**src/rtl/cpu_types_pkg.sv**
```systemverilog
// Shared types for the memory-stage access controller.
// Word type, memory-access FSM states and the default miss timeout.
package cpu_types_pkg;

    typedef logic [31:0] word_t;

    typedef enum logic [1:0] {
        IDLE,
        WAIT,
        HALT
    } memstate_t;

    localparam int unsigned TIMEOUT_DEFAULT = 256;

endpackage

```
**src/rtl/ll_sc_link.sv**
```systemverilog
// LL/SC link register with coherence invalidation.
// Reports whether a store-conditional presented this cycle must fail.
module ll_sc_link
    import cpu_types_pkg::*;
(
    input  logic  CLK,
    input  logic  nRST,
    input  logic  sc_i,
    input  word_t addr_i,
    input  logic  ll_hit_i,
    input  logic  st_hit_i,
    input  logic  ccinv_i,
    input  word_t ccsnoopaddr_i,
    output logic  sc_fail_o
);

    logic  link_valid_q, link_valid_d;
    word_t link_addr_q, link_addr_d;
    logic  snoop_hits_addr;
    logic  snoop_hits_link;

    assign snoop_hits_addr = ccinv_i & (ccsnoopaddr_i == addr_i);
    assign snoop_hits_link = ccinv_i & (ccsnoopaddr_i == link_addr_q);

    always_comb begin
        // NOTE: defaults first so every path assigns the next state; a missing branch would infer a latch.
        link_valid_d = link_valid_q;
        link_addr_d  = link_addr_q;
        if (ll_hit_i) begin
            // An invalidate of the freshly linked word in the same cycle wins.
            link_addr_d  = addr_i;
            link_valid_d = ~snoop_hits_addr;
        end else if (st_hit_i || snoop_hits_link) begin
            link_valid_d = 1'b0;
        end
    end

    always_ff @(posedge CLK or negedge nRST) begin
        // NOTE: registers use non-blocking assignments so every flop samples pre-edge values.
        if (!nRST) begin
            link_valid_q <= 1'b0;
            link_addr_q  <= '0;
        end else begin
            link_valid_q <= link_valid_d;
            link_addr_q  <= link_addr_d;
        end
    end

    assign sc_fail_o = sc_i & (~link_valid_q | (link_addr_q != addr_i) | snoop_hits_addr);

endmodule

```
**src/rtl/mem_access_ctrl.sv**
```systemverilog
// Memory-stage access controller: issues cache requests, holds the pipeline until dhit,
// runs LL/SC and the halt/timeout status, and selects the word latched into MEM/WB.
module mem_access_ctrl
    import cpu_types_pkg::*;
#(
    parameter int unsigned TIMEOUT = TIMEOUT_DEFAULT
) (
    input  logic  CLK,
    input  logic  nRST,
    input  logic  valid_i,
    input  logic  memren_i,
    input  logic  memwen_i,
    input  logic  ll_i,
    input  logic  sc_i,
    input  logic  halt_i,
    input  word_t addr_i,
    input  word_t store_i,
    input  logic  dhit,
    input  word_t dmemload,
    input  logic  ccinv,
    input  word_t ccsnoopaddr,
    output logic  dmemREN,
    output logic  dmemWEN,
    output word_t dmemaddr,
    output word_t dmemstore,
    output word_t rdata_o,
    output logic  stall_o,
    output logic  memwb_en_o,
    output logic  memwb_flush_o,
    output logic  halted_o,
    output logic  err_o
);

    localparam int unsigned      CNT_W      = (TIMEOUT == 0) ? 1 : $clog2(TIMEOUT + 1);
    localparam logic [CNT_W-1:0] CNT_MAX    = CNT_W'(TIMEOUT);
    localparam bit               TIMEOUT_EN = (TIMEOUT != 0);

    memstate_t        state_q;
    logic [CNT_W-1:0] wait_cnt_q;
    logic [CNT_W-1:0] wait_cnt_inc;
    logic             err_q;

    logic in_service;
    logic memop;
    logic sc_fail_raw;
    logic sc_fail;
    logic req;
    logic miss;
    logic halt_go;

    // Reset is folded in so requests drop the moment nRST falls, not at the next edge.
    assign in_service = nRST & (state_q != HALT);
    assign memop      = valid_i & (memren_i | memwen_i) & in_service;

    // An SC that already went out is committed; only a fresh SC in IDLE can fail.
    assign sc_fail = sc_fail_raw & (state_q == IDLE);

    assign dmemREN   = memop & memren_i;
    assign dmemWEN   = memop & memwen_i & ~sc_fail;
    assign dmemaddr  = addr_i;
    assign dmemstore = store_i;

    assign req     = dmemREN | dmemWEN;
    assign miss    = req & ~dhit;
    assign halt_go = valid_i & halt_i & ~req & in_service;

    assign stall_o       = miss | halted_o;
    assign memwb_flush_o = miss;
    assign memwb_en_o    = ~miss;
    assign halted_o      = (state_q == HALT);
    assign err_o         = err_q;

    assign rdata_o = (valid_i & sc_i) ? {{31{1'b0}}, ~sc_fail} : dmemload;

    assign wait_cnt_inc = (wait_cnt_q == CNT_MAX) ? wait_cnt_q : wait_cnt_q + 1'b1;

    ll_sc_link u_link (
        .CLK           (CLK),
        .nRST          (nRST),
        .sc_i          (valid_i & sc_i),
        .addr_i        (addr_i),
        .ll_hit_i      (dmemREN & ll_i & dhit),
        .st_hit_i      (dmemWEN & dhit),
        .ccinv_i       (ccinv),
        .ccsnoopaddr_i (ccsnoopaddr),
        .sc_fail_o     (sc_fail_raw)
    );

    always_ff @(posedge CLK or negedge nRST) begin
        if (!nRST) begin
            state_q    <= IDLE;
            wait_cnt_q <= '0;
            err_q      <= 1'b0;
        end else begin
            unique case (state_q)
                IDLE: begin
                    if (miss) begin
                        state_q    <= WAIT;
                        wait_cnt_q <= '0;
                    end else if (halt_go) begin
                        state_q <= HALT;
                    end
                end
                WAIT: begin
                    if (dhit) begin
                        state_q <= IDLE;
                    end else if (halt_go) begin
                        state_q <= HALT;
                    end else begin
                        wait_cnt_q <= wait_cnt_inc;
                        if (TIMEOUT_EN && (wait_cnt_inc == CNT_MAX)) begin
                            err_q <= 1'b1;
                        end
                    end
                end
                HALT: begin
                    state_q <= HALT;
                end
                default: begin
                    state_q <= IDLE;
                end
            endcase
        end
    end

endmodule

```
**config.mk**
```make
export PLATFORM = asap7
export DESIGN_NAME = mem_access_ctrl
export DESIGN_NICKNAME = d
export VERILOG_FILES = /design/src/rtl/cpu_types_pkg.sv /design/src/rtl/ll_sc_link.sv /design/src/rtl/mem_access_ctrl.sv
export SDC_FILE = /design/constraint.sdc
export NUM_CORES = 1
export LEC_CHECK = 0
export ABC_AREA = 1
export BUFFER_PORTS_ARGS = -buffer_cell BUFx2_ASAP7_75t_R
export CAP_MARGIN = 20
export CORE_MARGIN = 1.2
export CORE_UTILIZATION = 45
export CORNER = BC
export DETAILED_ROUTE_END_ITERATION = 6
export GPL_TIMING_DRIVEN = 0
export PLACE_DENSITY = 0.84
export RECOVER_POWER = 50
export REMOVE_ABC_BUFFERS = 1
export SETUP_SLACK_MARGIN = 5.0
export SLEW_MARGIN = 0
export SYNTH_ARGS = -nofsm -noshare
export SYNTH_HDL_FRONTEND = slang
export SYNTH_SLANG_ARGS = --single-unit
```
**constraint.sdc**
```tcl
# times in ps, capacitances in fF
create_clock -name CLK -period 260 [get_ports CLK]
set_clock_uncertainty 20 [all_clocks]
set_input_delay 39 -clock CLK [delete_from_list [all_inputs] [get_ports CLK]]
set_output_delay 39 -clock CLK [all_outputs]
set_load 2 [all_outputs]
```
==> flow_summary.toml, run 1 <==
[run_status]
status = "finished, violations left"
violations = "negative setup slack"

[setup_path]
crit_type = "flip-flop to primary output"
critPathMaxFanout = 3
rrSetupSlack_ps = -20
crit_arrival_ps = 241
r2r-start = "u_link.link_addr_q[2]$_DFFE_PN0P_"
rr_worst_depth = 14
timing.rr.end = "wait_cnt_q[3]$_DFFE_PN0P_"
start_kind = "flip-flop"
endpoint_kind = "primary output"
cp.required_ps = 201

[logic_synthesis]
synth_top_cells_by_area = "DFFASRHQNx1, XOR2x2, NOR2x1, XNOR2x2, BUFx2"
syn_area_um2 = 68.42
synthesis.instances = 531
ys.flop_type = "DFFASRHQNx1"
ys_ff_latch = 45
ys_seq_area_share_pct = 24.93
syn_area_per_cell_um2 = 0.1289
async_flop_share_pct = 100.0
yosysWarningCount = 1
synth_cell_types = 28
synth_top_area_share_pct = 24.93
synth_top_cell_by_area = "DFFASRHQNx1"

[routing]
drt_iter0_markers = 32
wl_um = 1686
drt_pass1_iterations = 3
via_per_inst = 6.023
drc = 0
antenna_left = 0
wl_per_cell_um = 1.963
vias = 5174

[placed_design]
place_area_um2 = 80.44
portBuffers = 176
dp_cells = 766
gp_congestion = 0.5196
place_hpwl_um = 1268

[clock_network]
cts.htree.levels = 2
cts_buffers = 5
clk_pin_slew_ps = 21
cts.sinks = 45
tritoncts = "built"
cts-root-buf = "BUFx4"
clock_path_buffers = 2
clock_latency_ps = 44

[pwr]
power.density_nw_per_um2 = 23010
ir_drop_v = 0.005382
power.leakage_uw = 0.05712

[global_route]
grt_usage_pct = 9.380
global_route.overflow_total = 0
grt_pass1_vias = 5055
grt_max_degree = 46
grt_pass1_wl_um = 2531

[layout]
instances_no_fill = 859
final_cell_mix = "BUFx2, NOR2x1, XOR2x2, BUFx3"
antenna_cells = 0
areaGrowthSynthToFinish_pct = 29.87
drive_gt1_share_pct = 59.17
final_area_um2 = 88.87
nets = 906
mostFrequentLayoutCell = "BUFx2"

[min_path]
hold_start = "addr_i[19]"
min_path_type = "input port to flip-flop"
hold_depth = 3
hold-path-endpoint = "u_link.link_addr_q[19]$_DFFE_PN0P_"

[floorplanning]
initial_core_util_pct = 45.94
ios = 241
rows = 45
core_um2 = 148.9
die_x_um = 14.73
die_h_um = 14.73
dieArea_um2 = 217.0

[sta]
fin_ws_ps = -40.25
drv_slew = 0
maxSlewHeadroom_pct = 52.33
finalHoldViolations = 0
setup_viol = 14
max_freq_mhz = 3331
fin_crit_sh_pct = 115.5
period_minus_slack_ps = 300.3
tightestPinTransition_ps = 152.6
rsz0062_at_grt = "true"

[run]
maxCapViolCount = 0
-- layout make-up --
| cell class | instances | area, um2 |
|---|---|---|
| Inverter | 33 | 1.487 |
| Clock buffer | 6 | 0.6853 |
| Timing Repair Buffer | 260 | 20.12 |
| Tie cell | 45 | 1.968 |
| Clock inverter | 2 | 0.1604 |
| Tap cell | 90 | 2.624 |
| Sequential cell | 45 | 17.06 |
| Fill cell | 782 | 60.07 |
| Multi-Input combinational cell | 378 | 44.76 |
-- what timing repair did --
action / CTS / global route
resized for setup: 9 / 5
cloned: 0 / 2
hold buffers: 35 / 1
endpoints found under the hold margin: 78 / 1
setup buffers: 39 / 8
endpoints found under the setup margin: 46 / 49
pin swaps: 16 / 15
-- synthesized netlist by cell type, types with 4 or more instances --
cell	number
OAI21x1	4
OR4x1	5
AOI21x1	12
XOR2x2	70
BUFx2	73
NOR2x1	77
AO21x1	37
XNOR2x2	39
INVx1	32
NOR3x1	4
NAND3x1	9
AND2x2	43
DFFASRHQNx1	45
AND3x1	12
NOR2x2	19
OA21x2	4
NAND2x1	29
-- sequential cells by signal (all words and copies together), names as in the netlist --
signal               count
wait_cnt_q               9
err_o                    1
u_link.link_addr_q      32
u_link.link_valid_q      1
state_q                  2
-- cell families (layout without fill, tap and decap cells) --
kind of cell | after synthesis | after routing | synth area share, %
other cells | 1 | 45 | 0.06392
buf+inv | 109 | 301 | 10.46
compound gates | 58 | 58 | 8.246
xor+xnor | 111 | 111 | 26.06
simple gates | 207 | 209 | 30.24
flops | 45 | 45 | 24.93
-- layer usage --
metal / vias to the layer above / routed length [um] / global-route usage, %
M1: 2019 / - / -
M2: 2700 / 614 / 19.88
M3: 317 / 690 / 16.69
M4: 102 / 248 / 5.002
M5: 34 / 83 / 3.123
M6: 2 / 49 / 2.733
M7: - / 0 / 0
-- power breakdown --
part | internal (uW) | total [uW] | switching, uW | leakage (uW)
registers | 457 | 564 | 107 | 0.00537
clock network | 68.2 | 164 | 95.7 | 0.000647
logic | 791 | 1320 | 525 | 0.0511
total | 1320 | 2040 | 729 | 0.0571
-- worst max path at each step --
stage	startpoint	endpoint	slack, ps	cells after the start
6_report	u_link.link_addr_q[10]$_DFFE_PN0P_	memwb_en_o	-40	12
5_1_grt	u_link.link_addr_q[13]$_DFFE_PN0P_	memwb_en_o	-53	12
4_1_cts	u_link.link_addr_q[25]$_DFFE_PN0P_	memwb_en_o	-44	11
3_5_place_dp	nRST	wait_cnt_q[3]$_DFFE_PN0P_	-92	9
3_3_place_gp	nRST	u_link.link_valid_q$_DFFE_PN0P_	-204	7
2_1_floorplan	state_q[0]$_DFF_PN0_	u_link.link_valid_q$_DFFE_PN0P_	-117	8
-- metrics by stage --
stage	worst slack (ps)	total power (uW)	hold WS (ps)	utilization, %	setup TNS (ps)
global route	-53.29	2121	0.1391	59.67	-463.8
CTS	-43.82	2032	0.1966	58.84	-803.4
detailed placement	-91.83	1702	26.16	54.01	-3104
global placement	-203.5	1692	25.71	53.78	-7378
finish	-40.25	2044	2.311	59.67	-321.9
floorplan	-116.7	1537	2.097	-	-3674
-- worst max-delay path: stages (launching register included) --
cell and delay [ps]:
DFFASRHQNx1 48, XNOR2x2 24, NOR2x1 9, NAND2x1 11, NOR2x1 13, INVx1 10, NOR2x1 9, NAND2x1 10
OAI21x1 11, AOI21x1 16, NOR2x1 12, INVx1 8, BUFx3 14
Note: power is estimated with default switching activity, not from simulation.
==> inputs of run 2 (changes only) <==
--- a/config.mk
+++ b/config.mk
@@ -8,6 +8,7 @@
 export ABC_AREA = 1
 export BUFFER_PORTS_ARGS = -buffer_cell BUFx2_ASAP7_75t_R
 export CAP_MARGIN = 20
+export CORE_ASPECT_RATIO = 0.8
 export CORE_MARGIN = 1.2
 export CORE_UTILIZATION = 45
 export CORNER = BC
==> run 2 against run 1 <==
Effect of this change: the flow still finishes with violations (negative setup slack); sequential power increased by 2%; clock-buffer cell count increased by 1; worst hold slack improved by 1.1 ps; non-clock buffer count decreased by 1; critical path type unchanged; largest cell class unchanged.
==> flow_summary.toml, run 2 (same netlist as run 1, synthesis figures left out) <==
[sta]
max_freq_mhz = 3330
drv_slew = 0
setup_viol = 14
tightestPinTransition_ps = 161.1
hold_ws_ps = 3.384
maxSlewHeadroom_pct = 49.67
rsz0062_at_grt = "true"
finalHoldViolations = 0
fin_ws_ps = -40.29
fin_crit_sh_pct = 115.5
period_minus_slack_ps = 300.3

[routing]
drc = 0
dr.max_layer_used = "M7"
wl_m2_um = 653
wl_m4_um = 232
wl_um = 1674
drt_iter0_markers = 78
via_per_inst = 6.152
vias = 5211
wl_per_cell_um = 1.976
drt_pass1_iterations = 4
wl_m3_um = 663
antenna_left = 0

[layout]
mostFrequentLayoutCell = "BUFx2"
areaGrowthSynthToFinish_pct = 29.21
largest-register = "u_link.link_addr_q"
nets = 904
finish.utilization_pct = 59.69
final_cell_mix = "BUFx2, NOR2x1, XOR2x2, BUFx3"
final_area_um2 = 88.41
reg_top3 = "u_link.link_addr_q (32), wait_cnt_q (9), state_q (2)"
antenna_cells = 0
drive_gt1_share_pct = 59.06
largest_register_ffs = 32
nFillCells = 744

[min_path]
min_path_type = "input port to flip-flop"

[global_route]
global_route.overflow_total = 0
grt_max_degree = 46
grt_usage_pct = 8.971
grt_pass1_vias = 4915
grt_pass1_wl_um = 2482

[setup_path]
cp_common_cell = "NOR2x1"
crit_arrival_ps = 241
slowest_delay_ps = 52
critPathMaxFanout = 3
path_cells = "XNOR2x2 -> NOR2x1 -> NAND2x2 -> NOR2x2 -> INVx2 -> NOR2x1 -> NAND2x1 -> OAI21x1 -> AOI21x1 -> NOR2x1 -> INVx1 -> BUFx3"
crit_type = "flip-flop to primary output"
start_kind = "flip-flop"
cp.required_ps = 201
critPathSlowestCell = "DFFASRHQNx1"
endpoint_kind = "primary output"

[placed_design]
portBuffers = 176
place_area_um2 = 80.15
place_hpwl_um = 1287
gp_congestion = 0.5257

[clock_network]
clock_latency_ps = 44
clk_pin_slew_ps = 20
cts-root-buf = "BUFx4"
cts.htree.levels = 2
tritoncts = "built"
cts_buffers = 5
clock_path_buffers = 2
cts.sinks = 45

[pwr]
ir_drop_v = 0.005650
total_power_uw = 2068
power.density_nw_per_um2 = 23390
power.leakage_uw = 0.05688

[floorplanning]
die_h_um = 13.43
initial_core_util_pct = 46.19
die_x_um = 16.19
dieArea_um2 = 217.4
core_um2 = 148.1
rows = 40
ios = 241

[run_status]
violations = "negative setup slack"
status = "finished, violations left"

[run]
maxCapViolCount = 0
run 2: stage by stage:
stage	setup WS, ps	TNS [ps]	cells
5_1_grt	-50.49	-435.2	847
3_5_place_dp	-91.67	-3189	756
6_report	-40.29	-296.5	847
2_1_floorplan	-116.7	-3674	499
3_3_place_gp	-202.1	-7209	755
4_1_cts	-47.99	-332.3	823
run 2: worst paths after layout:
check,start,end,slack (ps),cells past startpoint
worst max-delay path,u_link.link_addr_q[6]$_DFFE_PN0P_,memwb_en_o,-40,12
worst min-delay path,addr_i[23],u_link.link_addr_q[23]$_DFFE_PN0P_,3,3
worst max register to register,u_link.link_addr_q[6]$_DFFE_PN0P_,wait_cnt_q[2]$_DFFE_PN0P_,-19,14
worst min register to register,err_o$_DFFE_PN0P_,err_o$_DFFE_PN0P_,27,2
max in group asynchronous,nRST,wait_cnt_q[5]$_DFFE_PN0P_,166,2
min in group asynchronous,nRST,u_link.link_addr_q[23]$_DFFE_PN0P_,15,2
run 2: cell type report:
| type | count | area, um2 | share of cell area (%) |
|---|---|---|---|
| Sequential cell | 45 | 17.06 | 19.29 |
| Inverter | 33 | 1.487 | 1.682 |
| Multi-Input combinational cell | 377 | 44.56 | 50.40 |
| Timing Repair Buffer | 259 | 20.18 | 22.82 |
| Tie cell | 45 | 1.968 | 2.226 |
| Clock buffer | 7 | 0.7582 | 0.8575 |
| Tap cell | 80 | 2.333 | 2.639 |
| Clock inverter | 1 | 0.07290 | 0.08245 |
run 2: worst max-delay path, delay by kind of cell (launching register included):
kind                      cells  cell delay (ps)
and+or+nand+nor               6               63
DFF                           1               52
buffers and inverters         3               28
AOI/OAI and AO/OA             2               27
xor gates and xnor gates      1               25
run 2: where the power goes:
part           switching [uW]  internal [uW]
Sequential                116            457
Combinational             523            812
Clock                    88.4           70.5
Total                     728           1340
run 2: routing by layer:
layer  vias to the layer above  track usage (%)
M4                         106            5.116
M6                          16            2.594
M5                          40            2.125
M3                         348            15.32
M7                           -                0
M2                        2686            20.26
M1                        2015                -
run 2: timing repair:
item,in CTS,in global routing
endpoints found under the hold margin,78,0
gates cloned,0,1
setup endpoints to repair,48,30
setup buffers,25,24
pin swaps,10,17
gates resized for setup,11,4
hold buffers,34,0
==> inputs of run 3 (changes only) <==
--- a/config.mk
+++ b/config.mk
@@ -5,12 +5,11 @@
 export SDC_FILE = /design/constraint.sdc
 export NUM_CORES = 1
 export LEC_CHECK = 0
-export ABC_AREA = 1
 export BUFFER_PORTS_ARGS = -buffer_cell BUFx2_ASAP7_75t_R
 export CAP_MARGIN = 20
 export CORE_ASPECT_RATIO = 0.8
 export CORE_MARGIN = 1.2
-export CORE_UTILIZATION = 45
+export CORE_UTILIZATION = 43
 export CORNER = BC
 export DETAILED_ROUTE_END_ITERATION = 6
 export GPL_TIMING_DRIVEN = 0
==> run 3 against run 2 <==
Effect of this change: the flow still finishes with violations (negative setup slack); clock power shrank 3%; first-iteration DRC count up 6.4%; sequential power decreased by 64%.
==> flow_summary.toml, run 3 <==
[layout]
largest_register_ffs = 32
final_area_um2 = 76.97
antenna_cells = 0
mostFrequentLayoutCell = "BUFx2"
multi_input_area_um2 = 34.76
seqCellArea_um2 = 17.06
nFillCells = 673
areaGrowthSynthToFinish_pct = 31.19
reg_top3 = "u_link.link_addr_q (32), wait_cnt_q (9), state_q (2)"
largest-register = "u_link.link_addr_q"
final_cell_mix = "BUFx2, DFFASRHQNx1, TIEHIx1"
drive_gt1_share_pct = 54.28
nets = 817

[routing]
via_per_inst = 6.919
vias = 5217
wl_per_cell_um = 2.332
wl_m2_um = 644
drt_pass1_iterations = 4
wl_um = 1758
drt_iter0_markers = 83
antenna_left = 0
wl_m4_um = 281
wl_m3_um = 692
drc = 0

[floorplanning]
rows = 38
initial_core_util_pct = 43.94
die_h_um = 12.85
ios = 241
die_x_um = 15.46
dieArea_um2 = 198.6
core_um2 = 133.5

[setup_path]
start_kind = "flip-flop"
crit_start = "u_link.link_addr_q[30]$_DFFE_PN0P_"
crit_arrival_ps = 282
crit_type = "flip-flop to primary output"
cp_common_cell = "OR4x1"
rrSetupSlack_ps = -52
path_cells = "XNOR2x2 -> OR4x1 -> OR3x1 -> OR4x1 -> AO21x2 -> NAND2x2 -> NOR2x2 -> OR2x2 -> BUFx3"
rr_worst_depth = 7
slowest_delay_ps = 51
endpoint_kind = "primary output"
cp.required_ps = 201
critPathSlowestCell = "DFFASRHQNx1"
critPathTopFamily = "simple AND/OR/NAND/NOR gates"
cp.buffers_inverters = 1
timing.rr.end = "u_link.link_addr_q[1]$_DFFE_PN0P_"
critPathMaxFanout = 3
r2r-start = "state_q[1]$_DFF_PN0_"

[sta]
rsz0062_at_grt = "true"
setup_viol = 49
maxSlewHeadroom_pct = 42.33
fin_ws_ps = -80.82
finalHoldViolations = 0
drv_slew = 0
max_freq_mhz = 2934
period_minus_slack_ps = 340.8
tightestPinTransition_ps = 184.5
fin_crit_sh_pct = 131.1

[placed_design]
place_area_um2 = 70.22
portBuffers = 176
place_hpwl_um = 1388
gp_congestion = 0.5985

[clock_network]
clock_path_buffers = 2
tritoncts = "built"
cts-root-buf = "BUFx4"
cts_buffers = 5
clk_pin_slew_ps = 19
cts.sinks = 45
cts.htree.levels = 2
clock_latency_ps = 43

[logic_synthesis]
ys_ff_latch = 45
syn_area_per_cell_um2 = 0.1275
ys.flop_type = "DFFASRHQNx1"
synth_top_cells_by_area = "DFFASRHQNx1, XNOR2x2, BUFx2, NOR2x1, AND2x2"
ys_seq_area_share_pct = 29.08
syn_area_um2 = 58.67
yosysWarningCount = 1
synthesis.instances = 460
async_flop_share_pct = 100.0
synth_top_cell_by_area = "DFFASRHQNx1"
synth_cell_types = 36
synth.most_common_cell = "BUFx2"
synth.top_cells.by_count = "BUFx2, DFFASRHQNx1, NOR2x1"
synth_top_area_share_pct = 29.08

[pwr]
power.density_nw_per_um2 = 7542
total_power_uw = 580.5
power.leakage_uw = 0.04951
ir_drop_v = 0.002589

[min_path]
min_path_type = "input port to flip-flop"
hold_start = "memren_i"
hold_depth = 3
hold-path-endpoint = "state_q[1]$_DFF_PN0_"

[global_route]
grt_pass1_wl_um = 2619
grt_pass1_vias = 4931
grt_usage_pct = 10.34
global_route.overflow_total = 0
grt_max_degree = 46

[run_status]
status = "finished, violations left"
violations = "negative setup slack"

[run]
maxCapViolCount = 0
run 3: cell count changes after synthesis, moves of 7 or more:
cell / change
OR3x1: +9
AO22x1: +7
NOR2x1: -36
XOR2x2: -58
OR4x1: +11
XNOR2x1: +9
NAND3x1: -9
AOI21x1: -11
AND4x1: +8
OAI22x1: +12
NAND2x1: -21
NOR2x2: -18
run 3: power breakdown:
group | total, uW | internal (uW) | switching [uW]
clock | 155 | 72.3 | 82.2
sequential | 209 | 206 | 3.34
combinational | 217 | 120 | 96.6
run 3: repair_timing:
action / 4_1_cts / 5_1_grt
setup buffers: 26 / 11
pin swaps: 8 / 14
setup endpoints to repair: 50 / 50
gates cloned: 1 / 1
resized for setup: 10 / 1
hold buffers: 31 / 0
endpoints found under the hold margin: 75 / 0
run 3: layer usage:
metal | global-route usage, % | vias up | part of all wire, %
M4 | 4.268 | 118 | 16
M6 | 1.963 | 8 | 1.9
M7 | 0 | - | 0
M3 | 17.56 | 478 | 39
M5 | 3.556 | 30 | 6.0
M1 | - | 1884 | -
M2 | 24.60 | 2699 | 37
run 3: cells by family after synthesis:
logic type | share of synthesized area [%]
buf+inv | 12.43
other cells | 0.07455
flops | 29.08
compound gates | 17.50
simple gates | 23.71
xor+xnor | 17.22
run 3: worst max-delay path by stage:
stage / endpoint / slack (ps) / cells after the start
6_report: memwb_en_o / -81 / 9
5_1_grt: memwb_en_o / -85 / 9
4_1_cts: memwb_en_o / -84 / 9
3_5_place_dp: u_link.link_addr_q[1]$_DFFE_PN0P_ / -96 / 8
3_3_place_gp: u_link.link_addr_q[1]$_DFFE_PN0P_ / -192 / 7
2_1_floorplan: u_link.link_addr_q[16]$_DFFE_PN0P_ / -100 / 6
run 3: worst reg2reg max path, stage delays in order (launching register included):
cell,delay [ps]
DFFASRHQNx1,65
INVx1,25
AOI21x1,17
AND2x4,21
AND3x2,67
BUFx16f,40
AND2x2,34
AO21x1,11
run 3: cell type report:
class | count | area share [%]
Timing Repair Buffer | 244 | 24.28
Tap cell | 76 | 2.879
Tie cell | 45 | 2.557
Multi-Input combinational cell | 303 | 45.16
Inverter | 35 | 1.989
Clock buffer | 6 | 0.9661
Sequential cell | 45 | 22.16
run 3: through the flow:
stage	worst slack, ps	hold WS, ps	TNS (ps)	util (%)	cells
6_report	-80.82	1.939	-1345	57.64	754
5_1_grt	-85.26	1.454	-1490	57.64	754
4_1_cts	-83.66	0.8387	-1096	56.85	743
3_5_place_dp	-96.30	26.57	-3176	52.59	679
3_3_place_gp	-191.7	26.30	-6735	52.34	678
2_1_floorplan	-99.81	2.097	-3137	-	426
